`src/rtl/spi_slave_pkg.sv`:
```
// Shared constants and types for the SPI slave front end.
// Holds byte width, synchronizer depth, the minimum sclk half period
// (in clk cycles) and the two-state frame enum.
package spi_pkg;

  localparam int SPI_BYTE_W          = 8;
  localparam int SPI_SYNC_STAGES     = 2;
  localparam int SPI_MIN_HALF_PERIOD = 4;
  localparam int SPI_CNT_W           = $clog2(SPI_BYTE_W);

  typedef enum logic {
    IDLE   = 1'b0,
    ACTIVE = 1'b1
  } spi_state_e;

endpackage

```
`src/rtl/spi_slave_if.sv`:
```
// Bus bundle between the SPI pins / instruction decoder and spi_slave.
// Optional macro SPI_SLAVE_MISO_OE_EN adds miso_oe for an external tristate.
interface spi_slave_if;
  import spi_pkg::*;

  logic                  sclk;
  logic                  cs_n;
  logic                  mosi;
  logic                  miso;
  logic                  byte_sync;
  logic [SPI_BYTE_W-1:0] data_in;
  logic [SPI_BYTE_W-1:0] data_out;
`ifdef SPI_SLAVE_MISO_OE_EN
  logic                  miso_oe;

  modport slave (
    input  sclk, cs_n, mosi, data_out,
    output miso, byte_sync, data_in, miso_oe
  );

  modport master (
    output sclk, cs_n, mosi, data_out,
    input  miso, byte_sync, data_in, miso_oe
  );
`else
  modport slave (
    input  sclk, cs_n, mosi, data_out,
    output miso, byte_sync, data_in
  );

  modport master (
    output sclk, cs_n, mosi, data_out,
    input  miso, byte_sync, data_in
  );
`endif

endinterface

```
`src/rtl/spi_slave_sync_edge.sv`:
```
// Multi-flop synchronizer for an asynchronous level plus one delay flop,
// producing single-cycle rise/fall pulses in the clk domain.
// RESET_VAL is the idle level of the line so reset release never fakes an edge.
module sync_edge #(
  parameter int   STAGES    = 2,
  parameter logic RESET_VAL = 1'b0
) (
  input  logic clk,
  input  logic rst,
  input  logic async_i,
  output logic rise_o,
  output logic fall_o
);

  logic [STAGES-1:0] sync_q;
  logic              dly_q;

  // Shift the raw line through the synchronizer, then keep one older sample for edge compare
  always_ff @(posedge clk or posedge rst) begin
    if (rst) begin
      sync_q <= {STAGES{RESET_VAL}};
      dly_q  <= RESET_VAL;
    end else begin
      sync_q <= {sync_q[STAGES-2:0], async_i};
      dly_q  <= sync_q[STAGES-1];
    end
  end

  assign rise_o =  sync_q[STAGES-1] & ~dly_q;
  assign fall_o = ~sync_q[STAGES-1] &  dly_q;

endmodule

```
`src/rtl/spi_slave.sv`:
```
// SPI mode-0 slave: oversamples sclk/cs_n/mosi on clk, shifts bytes in MSB
// first, pulses byte_sync per complete byte and shifts data_out back on miso.
// Optional macro SPI_SLAVE_MISO_OE_EN drives miso_oe high while a frame is open.
module spi_slave
  import spi_pkg::*;
(
  input  logic       clk,
  input  logic       rst,
  spi_slave_if.slave spiBus
);

  localparam logic [SPI_CNT_W-1:0] LAST_BIT = SPI_CNT_W'(SPI_BYTE_W - 1);

  logic sclkRise;
  logic sclkFall;
  logic csRise;
  logic csFall;
  logic mosiSync;

  logic [SPI_SYNC_STAGES-1:0] mosiSync_q;

  spi_state_e            state_q;
  logic [SPI_CNT_W-1:0]  bitCnt_q;
  logic [SPI_BYTE_W-1:0] rxShift_q;
  logic [SPI_BYTE_W-1:0] txShift_q;
  logic [SPI_BYTE_W-1:0] dataIn_q;
  logic                  byteSync_q;
  logic                  byteDone_q;

  sync_edge #(
    .STAGES    (SPI_SYNC_STAGES),
    .RESET_VAL (1'b0)
  ) uSclkSync (
    .clk     (clk),
    .rst     (rst),
    .async_i (spiBus.sclk),
    .rise_o  (sclkRise),
    .fall_o  (sclkFall)
  );

  sync_edge #(
    .STAGES    (SPI_SYNC_STAGES),
    .RESET_VAL (1'b1)
  ) uCsSync (
    .clk     (clk),
    .rst     (rst),
    .async_i (spiBus.cs_n),
    .rise_o  (csRise),
    .fall_o  (csFall)
  );

  // mosi only needs a plain synchronizer of the same depth so it lines up with the sclk edge pulse
  always_ff @(posedge clk or posedge rst) begin
    if (rst) begin
      mosiSync_q <= '0;
    end else begin
      mosiSync_q <= {mosiSync_q[SPI_SYNC_STAGES-2:0], spiBus.mosi};
    end
  end

  assign mosiSync = mosiSync_q[SPI_SYNC_STAGES-1];

  // Frame FSM: opens on cs_n fall, samples on sclk rise, shifts/reloads miso on sclk fall
  always_ff @(posedge clk or posedge rst) begin
    if (rst) begin
      state_q    <= IDLE;
      bitCnt_q   <= '0;
      rxShift_q  <= '0;
      txShift_q  <= '0;
      dataIn_q   <= '0;
      byteSync_q <= 1'b0;
      byteDone_q <= 1'b0;
    end else begin
      byteSync_q <= 1'b0;
      case (state_q)
        IDLE: begin
          if (csFall) begin
            state_q    <= ACTIVE;
            txShift_q  <= spiBus.data_out;
            bitCnt_q   <= '0;
            rxShift_q  <= '0;
            byteDone_q <= 1'b0;
          end
        end
        ACTIVE: begin
          if (csRise) begin
            state_q    <= IDLE;
            bitCnt_q   <= '0;
            byteDone_q <= 1'b0;
          end else if (sclkRise) begin
            rxShift_q <= {rxShift_q[SPI_BYTE_W-2:0], mosiSync};
            bitCnt_q  <= bitCnt_q + 1'b1;
            if (bitCnt_q == LAST_BIT) begin
              dataIn_q   <= {rxShift_q[SPI_BYTE_W-2:0], mosiSync};
              byteSync_q <= 1'b1;
              byteDone_q <= 1'b1;
            end else begin
              byteDone_q <= 1'b0;
            end
          end else if (sclkFall) begin
            if (byteDone_q) begin
              txShift_q <= spiBus.data_out;
            end else begin
              txShift_q <= {txShift_q[SPI_BYTE_W-2:0], 1'b0};
            end
            byteDone_q <= 1'b0;
          end
        end
        default: begin
          state_q <= IDLE;
        end
      endcase
    end
  end

  assign spiBus.miso      = (state_q == ACTIVE) ? txShift_q[SPI_BYTE_W-1] : 1'b0;
  assign spiBus.byte_sync = byteSync_q;
  assign spiBus.data_in   = dataIn_q;
`ifdef SPI_SLAVE_MISO_OE_EN
  assign spiBus.miso_oe   = (state_q == ACTIVE);
`endif

endmodule

```
`src/flat_wrapper.sv`:
```
// flat-port wrapper written by rule: the top's interface ports become plain ports
module spi_slave_flat import spi_pkg::*;
  (clk, rst, spiBus_sclk, spiBus_cs_n, spiBus_mosi, spiBus_data_out, spiBus_miso, spiBus_byte_sync, spiBus_data_in);
  spi_slave_if spiBus_i ();
  input  logic clk;
  input  logic rst;
  input wire logic [$bits(spiBus_i.sclk)-1:0] spiBus_sclk;
  input wire logic [$bits(spiBus_i.cs_n)-1:0] spiBus_cs_n;
  input wire logic [$bits(spiBus_i.mosi)-1:0] spiBus_mosi;
  input wire logic [$bits(spiBus_i.data_out)-1:0] spiBus_data_out;
  output wire logic [$bits(spiBus_i.miso)-1:0] spiBus_miso;
  output wire logic [$bits(spiBus_i.byte_sync)-1:0] spiBus_byte_sync;
  output wire logic [$bits(spiBus_i.data_in)-1:0] spiBus_data_in;
  assign spiBus_i.sclk = spiBus_sclk;
  assign spiBus_i.cs_n = spiBus_cs_n;
  assign spiBus_i.mosi = spiBus_mosi;
  assign spiBus_i.data_out = spiBus_data_out;
  assign spiBus_miso = spiBus_i.miso;
  assign spiBus_byte_sync = spiBus_i.byte_sync;
  assign spiBus_data_in = spiBus_i.data_in;
  spi_slave u_core (.clk(clk), .rst(rst), .spiBus(spiBus_i));
endmodule
```
`config.mk`:
```
export PLATFORM = asap7
export DESIGN_NAME = spi_slave_flat
export DESIGN_NICKNAME = d
export VERILOG_FILES = /design/src/rtl/spi_slave_pkg.sv /design/src/rtl/spi_slave_if.sv /design/src/rtl/spi_slave_sync_edge.sv /design/src/rtl/spi_slave.sv /design/src/flat_wrapper.sv
export SDC_FILE = /design/constraint.sdc
export NUM_CORES = 1
export LEC_CHECK = 0
export BUFFER_PORTS_ARGS = -buffer_cell BUFx2_ASAP7_75t_R
export CAP_MARGIN = 20
export CELL_PAD_IN_SITES_DETAIL_PLACEMENT = 1
export CELL_PAD_IN_SITES_GLOBAL_PLACEMENT = 2
export CORE_MARGIN = 2.5
export CORE_UTILIZATION = 36
export CORNER = BC
export DETAILED_ROUTE_END_ITERATION = 6
export PLACE_DENSITY = 0.87
export SLEW_MARGIN = 20
export SYNTH_ARGS = -nofsm -noshare
export SYNTH_HDL_FRONTEND = slang
export SYNTH_HIERARCHICAL = 1
export SYNTH_MINIMUM_KEEP_SIZE = 0
export SYNTH_SLANG_ARGS = --single-unit
```
`constraint.sdc`:
```
# times in ps, capacitances in fF
create_clock -name clk -period 180 [get_ports clk]
set_input_delay 9 -clock clk [delete_from_list [all_inputs] [get_ports clk]]
set_output_delay 9 -clock clk [all_outputs]
set_load 2 [all_outputs]
```
==> results.yml, run 1 <==
place:
  place_hpwl_um: 321
  portBuffers: 22
  gp_congestion: 0.525
  place_inst: 276
  pre_cts_ws_ps: -0.881
global_route:
  m2_usage_pct: 6.20
  grt_pass1_vias: 1648
  grt_pass1_wl_um: 748
  busiest_layer: "M3"
  grt_overflow_total: 0
  use_m3_pct: 6.59
  grt_usage_pct: 3.21
  grt_max_degree: 18
  m4_usage_pct: 1.40
detailed_routing:
  vias_per_cell: 5.28
  first_pass_iters: 3
  wl_m2_um: 171
  drt_iter0_markers: 58
  wl_m3_um: 236
  wl_per_cell_um: 1.48
  vias: 1643
  drc: 0
  m4_length_um: 26
  drtAntennaViolNets: 0
  wirelength_um: 461
floorplan:
  chipWidth_um: 13.2
  start_util_pct: 38.3
  io-pin-count: 23
  rows: 29
  die-area_um2: 175
  die_h_um: 13.2
  core_um2: 63.8
yosys:
  yosysWarnings: 35
  yosysTopAreaCellShare_pct: 57.4
  synth_cells: 158
  synth_flop_cell: "DFFASRHQNx1"
  synth.avg_cell_area_um2: 0.155
  synthTopCellsByCount: "37 x DFFASRHQNx1, 29 x INVx1, 17 x AO21x1"
  yosysTopAreaCell: "DFFASRHQNx1"
  seq_area_frac_synth_pct: 57.4
  async_flop_share_pct: 100
  netlist_area_um2: 24.4
  synth.area.top_cells: "DFFASRHQNx1 57%, AO21x1 6.1%, INVx1 5.2%"
  synth.most_common_cell: "DFFASRHQNx1"
  ys_seq_elements: 37
  synth_cell_types: 24
final_layout:
  postLayoutCoreUtil_pct: 50.9
  antenna_cells: 0
  finalNonFillerCells: 311
  final_layout_size_suffix_gt1_share_pct: 36.4
  n_fill_cell: 442
  areaGrowthSynthToFinish_pct: 33.1
  fin_nets: 265
sta:
  fin_ws_ps: -0.165
  tightestPinTransition_ps: 95.3
  finClkSkew_ps: 3.63
  hold_slack_ps: 1.51
  rsz0062_at_grt: "true"
  fin_setup_tns_ps: -0.214
  finalCriticalPeriod_ps: 180
  fin_crit_sh_pct: 100
  drv_slew: 0
  max_freq_ghz: 5.55
  relSlewSlack_pct: 70.2
  setup_violations: 2
  finalHoldViolCount: 0
hold_path:
  min_path_cells: 4
  hp-class: "input port to flop"
job:
  maxCapViolCount: 0
clock_tree:
  cts-buffers-inserted: 5
  path_clk_slew_ps: 26
  clk_latency_ps: 38
  cts_sinks: 37
  htreeDepth: 2
  cts_tree: "done"
  cts_root_buffer: "BUFx2"
  cts_buffer_depth: 2
critical_path:
  crit_buf_inv: 2
  critical_path_depth: 7
  cp-start-kind: "flop"
  crit_chain: "INVx4, AND2x4, NOR2x2, NAND2x2, OR4x2, INVx5, OA21x2"
  critPathArrivalTime_ps: 206
  slowest_delay_ps: 51
  end_kind: "flop"
  rr_worst_depth: 7
  path_class: "flop to flop"
  cp_top_family: "simple AND/OR/NAND/NOR gates"
  cp_slowest_cell: "DFFASRHQNx1"
  crit_fanout: 9
  required_ps: 206
power_and_ir_drop:
  p_leak_nw: 15.4
  ir_worst_vdd_mv: 4.76
  power_per_cell_area_nw_per_um2: 24600
status:
  status: "finished, violations left"
  violations: "setup timing"
## power breakdown
group | leakage (nW) | switching (mW) | internal [mW]
Sequential | 3.99 | 0.0578 | 0.308
Combinational | 11.0 | 0.120 | 0.137
Clock | 0.462 | 0.103 | 0.0726
Total | 15.4 | 0.281 | 0.518
## tightest hold or removal path: stages
cell and delay (ps):
BUFx2 10, BUFx2 12, AND3x1 10, AO21x1 13
## logic make-up (layout without fill, tap and decap cells)
| family | count (synthesis) | count (layout) | share of synthesized area [%] |
|---|---|---|---|
| buf+inv | 37 | 98 | 8.89 |
| compound gates | 39 | 39 | 16.8 |
| other cells | 3 | 37 | 0.537 |
| simple gates | 42 | 42 | 16.3 |
| flops | 37 | 37 | 57.4 |
## repair_timing
action / CTS / global route
resized for setup: 4 / 4
hold endpoints to repair: 31 / 0
pin swaps: 1 / 3
gates cloned: 1 / 1
hold buffers: 21 / 0
setup endpoints to repair: 15 / 21
setup buffers: 1 / 3
## metrics by stage
stage | power [mW] | area [µm²]
6_report | 0.799 | 32.5
5_1_grt | 0.830 | 32.5
2_1_floorplan | 0.559 | 26.0
3_5_place_dp | 0.605 | 29.5
4_1_cts | 0.788 | 31.9
3_3_place_gp | 0.603 | 29.5
## per-layer routing
| metal | vias to the layer above | part of all wire, % |
|---|---|---|
| M7 | - | 0 |
| M6 | 0 | 0 |
| M5 | 0 | 5.4 |
| M4 | 22 | 5.6 |
| M3 | 45 | 51 |
| M2 | 927 | 37 |
| M1 | 649 | - |
## placed cells by master (no fill, tap or decap), types with 2 or more instances in the layout
cell type / n
BUFx2: 50
DFFASRHQNx1: 37
TIEHIx1: 37
INVx1: 29
AO21x1: 17
OA21x2: 10
NAND2x1: 10
AND3x1: 10
BUFx3: 10
OAI22x1: 7
NOR2x1: 6
NOR2x2: 5
INVx4: 3
OR3x1: 3
BUFx6f: 3
NAND2x2: 2
AO32x1: 2
AOI21x1: 2
AND2x2: 2
AND2x4: 2
## registers in the layout, indices dropped and copies added (netlist names), 2 cells and up
name,cells
u_core/bitCnt_q,3
u_core/mosiSync_q,2
u_core/rxShift_q,7
u_core/spiBus.data_in,8
u_core/txShift_q,8
u_core/uCsSync/sync_q,2
u_core/uSclkSync/sync_q,2
## final timing paths
| path | startpoint | end | slack [ps] |
|---|---|---|---|
| hold reg to reg | u_core/uSclkSync/sync_q[0]$_DFF_PP0_ | u_core/uSclkSync/sync_q[1]$_DFF_PP0_ | 31 |
| hold / removal | spiBus_data_out[0] | u_core/txShift_q[0]$_DFFE_PP0P_ | 2 |
| setup / recovery | u_core/uCsSync/sync_q[1]$_DFF_PP1_ | u_core/spiBus.data_in[0]$_DFFE_PP0P_ | -0.2 |
| setup reg to reg | u_core/uCsSync/sync_q[1]$_DFF_PP1_ | u_core/spiBus.data_in[0]$_DFFE_PP0P_ | -0.2 |
| min in group asynchronous | rst | u_core/uCsSync/sync_q[0]$_DFF_PP1_ | 9 |
| max in group asynchronous | rst | u_core/txShift_q[5]$_DFFE_PP0P_ | 108 |
## area by class of cell
class | count | area [µm²] | area share, %
Timing Repair Buffer | 57 | 4.52 | 13.9
Clock inverter | 1 | 0.0729 | 0.224
Inverter | 32 | 1.55 | 4.75
Clock buffer | 7 | 0.612 | 1.88
Tie cell | 37 | 1.62 | 4.98
Sequential cell | 37 | 14.0 | 43.1
Tap cell | 58 | 1.69 | 5.20
Multi-Input combinational cell | 81 | 8.34 | 25.7
Timing Repair inverter | 1 | 0.0875 | 0.269
Power figures use the tool's default switching activity.
==> run 2: changes to the inputs <==
==> constraint.sdc (replaced) <==
# times in ps, capacitances in fF
create_clock -name clk -period 180 [get_ports clk]
set_input_delay 18 -clock clk [delete_from_list [all_inputs] [get_ports clk]]
set_output_delay 18 -clock clk [all_outputs]
set_load 2 [all_outputs]
==> results.yml, run 2 (synthesized netlist as in run 1, its figures left out) <==
critical_path:
  path_class: "flop to flop"
  end_kind: "flop"
  cp-start-kind: "flop"
  crit_fanout: 9
  required_ps: 206
  worstReg2RegEnd: "u_core/spiBus.data_in[0]$_DFFE_PP0P_"
  rrSetupSlack_ps: -0.3
  rr_worst_depth: 7
  r2r-start: "u_core/uCsSync/sync_q[1]$_DFF_PP1_"
  critPathArrivalTime_ps: 207
final_layout:
  fin_nets: 256
  stdcell_area_um2: 31.8
  final_common_cell: "BUFx2"
  areaGrowthSynthToFinish_pct: 30.1
  postLayoutCoreUtil_pct: 49.8
  n_fill_cell: 438
  multi_input_area_um2: 8.28
  finalNonFillerCells: 302
  mostFrequentLayoutCells: "41 x BUFx2, 37 x DFFASRHQNx1, 37 x TIEHIx1"
  final_layout_size_suffix_gt1_share_pct: 33.6
  final-seq-area_um2: 14.0
  antenna_cells: 0
place:
  gp_congestion: 0.525
  place_inst: 276
  portBuffers: 22
  pre_cts_ws_ps: -0.881
  place_hpwl_um: 321
  dpl-instance-area_um2: 29.5
clock_tree:
  cts_tree: "done"
  cts-buffers-inserted: 5
  htreeDepth: 2
  cts_sinks: 37
  path_clk_slew_ps: 26
  cts_root_buffer: "BUFx2"
  clk_latency_ps: 39
  cts_buffer_depth: 2
floorplan:
  start_util_pct: 38.3
  io-pin-count: 23
  core_um2: 63.8
  die-area_um2: 175
  die_h_um: 13.2
  chipWidth_um: 13.2
  rows: 29
hold_path:
  min_path_cells: 3
  min-delay-start: "spiBus_data_out[1]"
  hp-class: "input port to flop"
  holdPathEnd: "u_core/txShift_q[1]$_DFFE_PP0P_"
detailed_routing:
  wl_m2_um: 170
  topRoutingLayerUsed: "M5"
  vias: 1581
  first_pass_iters: 3
  wirelength_um: 448
  drtAntennaViolNets: 0
  drc: 0
  vias_per_cell: 5.24
  drt_iter0_markers: 46
  m4_length_um: 26
  wl_m3_um: 231
  wl_per_cell_um: 1.48
sta:
  drv_slew: 0
  finClkSkew_ps: 3.57
  max_freq_ghz: 5.55
  finalCriticalPeriod_ps: 180
  setup_violations: 4
  finalHoldViolCount: 0
  fin_crit_sh_pct: 100
  hold_slack_ps: 1.61
  relSlewSlack_pct: 70.2
  tightestPinTransition_ps: 95.3
  rsz0062_at_grt: "true"
  fin_ws_ps: -0.279
global_route:
  grt_pass1_wl_um: 731
  grt_usage_pct: 3.15
  grt_overflow_total: 0
  grt_max_degree: 18
  grt_pass1_vias: 1577
status:
  status: "finished, violations left"
  violations: "setup timing"
job:
  maxCapViolCount: 0
power_and_ir_drop:
  p_leak_nw: 15.0
  power_per_cell_area_nw_per_um2: 24900
  ir_worst_vdd_mv: 4.74
==> run 2: cell types whose count changed in the layout (fill, tap and decap cells not counted) <==
cell / change
BUFx2: -9
NOR2x1: +1
NOR2x2: -1
==> run 2: through the flow <==
| step | TNS, ps | power, mW |
|---|---|---|
| after floorplan | -148 | 0.559 |
| after global placement | 0 | 0.603 |
| after detailed placement | -1.73 | 0.605 |
| after CTS | -4.39 | 0.783 |
| after global routing | -45.0 | 0.821 |
| final | -0.572 | 0.791 |
==> run 2: worst max-delay path by stage <==
stage	from	end	slack (ps)	depth (start not counted)
after floorplan	u_core/uCsSync/sync_q[1]$_DFF_PP1_	u_core/spiBus.data_in[0]$_DFFE_PP0P_	-18	8
final	u_core/uCsSync/sync_q[1]$_DFF_PP1_	u_core/spiBus.data_in[0]$_DFFE_PP0P_	-0.3	7
after CTS	u_core/uCsSync/sync_q[1]$_DFF_PP1_	u_core/spiBus.data_in[1]$_DFFE_PP0P_	-0.9	7
after global placement	u_core/uCsSync/sync_q[1]$_DFF_PP1_	u_core/rxShift_q[5]$_DFFE_PP0P_	2	7
after detailed placement	u_core/uCsSync/sync_q[1]$_DFF_PP1_	u_core/rxShift_q[5]$_DFFE_PP0P_	-0.9	7
after global routing	u_core/uCsSync/sync_q[1]$_DFF_PP1_	u_core/spiBus.data_in[7]$_DFFE_PP0P_	-6	7
==> run 2: what timing repair did <==
action | CTS | global route
pin swaps | 1 | 3
cloned | 1 | 1
hold endpoints to repair | 15 | 0
setup endpoints to repair | 15 | 20
hold buffers | 12 | 0
setup buffers | 1 | 3
gates resized for setup | 4 | 3
==> run 2: cell type report <==
class                           instances  area share [%]
Inverter                               32            4.86
Tap cell                               58            5.32
Clock buffer                            7            1.93
Timing Repair inverter                  1           0.275
Sequential cell                        37            44.1
Timing Repair Buffer                   48            12.2
Multi-Input combinational cell         81            26.0
Clock inverter                          1           0.229
Tie cell                               37            5.09
==> run 2: worst max-delay path, stage by stage, from the launching register on <==
cell,delay (ps)
DFFASRHQNx1,51
INVx4,7
AND2x4,16
NOR2x2,12
NAND2x2,8
OR4x2,42
INVx5,13
OA21x2,18
==> run 2: layer usage <==
metal	track usage, %	vias to the layer above
M1	-	631
M2	6.14	887
M3	6.57	41
M4	1.43	22
M5	1.14	0
M6	0	0
M7	0	-
==> run 2: where the power goes <==
part	total (mW)	leakage [nW]	internal, mW	switching, mW
clock	0.176	0.462	0.0726	0.103
sequential	0.364	3.99	0.308	0.0560
combinational	0.251	10.5	0.133	0.118
==> run 3: changes to the inputs <==
--- a/config.mk
+++ b/config.mk
@@ -10,10 +10,10 @@
 export CELL_PAD_IN_SITES_DETAIL_PLACEMENT = 1
 export CELL_PAD_IN_SITES_GLOBAL_PLACEMENT = 2
 export CORE_MARGIN = 2.5
-export CORE_UTILIZATION = 36
+export CORE_UTILIZATION = 40
 export CORNER = BC
 export DETAILED_ROUTE_END_ITERATION = 6
-export PLACE_DENSITY = 0.87
+export PLACE_DENSITY = 0.91
 export SLEW_MARGIN = 20
 export SYNTH_ARGS = -nofsm -noshare
 export SYNTH_HDL_FRONTEND = slang
==> constraint.sdc (replaced) <==
# times in ps, capacitances in fF
create_clock -name clk -period 190 [get_ports clk]
set_input_delay 19 -clock clk [delete_from_list [all_inputs] [get_ports clk]]
set_output_delay 19 -clock clk [all_outputs]
set_load 2 [all_outputs]
==> results.yml, run 3 (synthesized netlist as in run 1, its figures left out) <==
status:
  status: "finished clean"
clock_tree:
  cts_root_buffer: "BUFx2"
  path_clk_slew_ps: 28
  htreeDepth: 2
  cts-buffers-inserted: 5
  cts_sinks: 37
  cts_tree: "done"
  clk_latency_ps: 39
  cts_buffer_depth: 2
detailed_routing:
  first_pass_iters: 3
  m4_length_um: 32
  drt_iter0_markers: 81
  wirelength_um: 428
  wl_per_cell_um: 1.45
  vias: 1580
  drc: 0
  wl_m2_um: 172
  wl_m3_um: 204
  drtAntennaViolNets: 0
  vias_per_cell: 5.34
final_layout:
  antenna_cells: 0
  fin_nets: 252
  mostFrequentLayoutCells: "43 x BUFx2, 37 x DFFASRHQNx1, 37 x TIEHIx1"
  final_common_cell: "BUFx2"
  final_layout_size_suffix_gt1_share_pct: 31.3
  areaGrowthSynthToFinish_pct: 26.9
sta:
  relSlewSlack_pct: 77.6
  fin_crit_sh_pct: 97.5
  max_freq_ghz: 5.40
  tightestPinTransition_ps: 71.5
  fin_setup_tns_ps: 0
  finalHoldViolCount: 0
  finClkSkew_ps: 3.19
  rsz0062_at_grt: "true"
  fin_ws_ps: 4.79
  setup_violations: 0
  finalCriticalPeriod_ps: 185
  drv_slew: 0
power_and_ir_drop:
  power_per_cell_area_nw_per_um2: 23300
  p_leak_nw: 14.1
  switchingPower_uw: 268
  p_int_uw: 455
  sequentialPowerShare_pct: 47.3
  swShare_pct: 37.1
  comb_power_share_pct: 31.1
  ir_worst_vdd_mv: 4.79
  clkPwrFrac_pct: 21.7
hold_path:
  min-delay-start: "spiBus_data_out[4]"
  holdPathEnd: "u_core/txShift_q[4]$_DFFE_PP0P_"
  min_path_cells: 3
  hp-class: "input port to flop"
critical_path:
  required_ps: 217
  rr_worst_depth: 7
  rrSetupSlack_ps: 5
  worstReg2RegEnd: "u_core/spiBus.data_in[1]$_DFFE_PP0P_"
  crit_fanout: 9
  r2r-start: "u_core/uCsSync/sync_q[1]$_DFF_PP1_"
  cp-start-kind: "flop"
  path_class: "flop to flop"
  end_kind: "flop"
  critPathArrivalTime_ps: 213
floorplan:
  rows: 28
  die-area_um2: 164
  io-pin-count: 23
  chipWidth_um: 12.8
  start_util_pct: 41.6
  die_h_um: 12.8
  core_um2: 58.8
place:
  place_hpwl_um: 307
  gp_congestion: 0.516
  pre_cts_ws_ps: 7.58
  portBuffers: 22
global_route:
  grt_usage_pct: 3.26
  grt_pass1_wl_um: 702
  grt_max_degree: 32
  grt_overflow_total: 0
  grt_pass1_vias: 1537
job:
  maxCapViolCount: 0
-- run 3: worst max-delay path: stages (launching register included) --
cell and delay, ps:
DFFASRHQNx1 51, INVx4 8, AND2x4 17, NOR2x2 12
NAND2x2 8, OR4x2 42, INVx5 13, OA21x2 18
-- run 3: how the worst max path moves through the flow --
stage,startpoint,to,slack [ps],cells after the start
global placement,u_core/uCsSync/sync_q[1]$_DFF_PP1_,u_core/rxShift_q[5]$_DFFE_PP0P_,10,7
detailed placement,u_core/uCsSync/sync_q[1]$_DFF_PP1_,u_core/rxShift_q[5]$_DFFE_PP0P_,8,7
CTS,u_core/uCsSync/sync_q[1]$_DFF_PP1_,u_core/rxShift_q[0]$_DFFE_PP0P_,3,7
global route,u_core/uCsSync/sync_q[1]$_DFF_PP1_,u_core/spiBus.data_in[1]$_DFFE_PP0P_,-0.3,8
finish,u_core/uCsSync/sync_q[1]$_DFF_PP1_,u_core/spiBus.data_in[1]$_DFFE_PP0P_,5,7
floorplan,u_core/uCsSync/sync_q[1]$_DFF_PP1_,u_core/spiBus.data_in[0]$_DFFE_PP0P_,-8,8
-- run 3: cell type report --
class | count | area (µm²)
Fill cell | 412 | 27.8
Sequential cell | 37 | 14.0
Multi-Input combinational cell | 81 | 8.11
Timing Repair Buffer | 44 | 3.38
Tap cell | 56 | 1.63
Tie cell | 37 | 1.62
Inverter | 32 | 1.55
Clock buffer | 5 | 0.365
Clock inverter | 3 | 0.262
Timing Repair inverter | 1 | 0.0729
-- run 3: metrics by stage --
stage | util (%) | hold WS [ps] | std cells | instance area (µm²) | power (mW)
finish | 52.8 | 2.03 | 296 | 31.0 | 0.724
global route | 52.8 | 0.153 | 296 | 31.0 | 0.754
CTS | 52.1 | 0.0732 | 291 | 30.6 | 0.726
detailed placement | 49.5 | 20.2 | 271 | 29.1 | 0.568
global placement | 49.5 | 20.1 | 271 | 29.1 | 0.565
floorplan | - | 9.03 | 192 | 25.9 | 0.529
-- run 3: repair_timing --
item / CTS / global route
setup endpoints to repair: 0 / 12
hold endpoints to repair: 10 / 4
resized for setup: 0 / 2
setup buffers: 0 / 0
hold buffers: 12 / 4
-- run 3: routing by layer --
| layer | global-route usage [%] | part of all wire (%) |
|---|---|---|
| M2 | 7.07 | 40 |
| M3 | 6.11 | 48 |
| M4 | 1.50 | 7.5 |
| M5 | 1.23 | 4.2 |
| M6 | 0 | 0 |
| M7 | 0 | 0 |
-- run 3: power groups by stage --
stage                     Sequential (mW)  Combinational (mW)  Clock, mW
final                               0.342               0.225      0.157
after floorplan                     0.342               0.187          0
after CTS                           0.342               0.224      0.159
after detailed placement            0.349               0.219          0
after global routing                0.347               0.238      0.170
after global placement              0.349               0.216          0
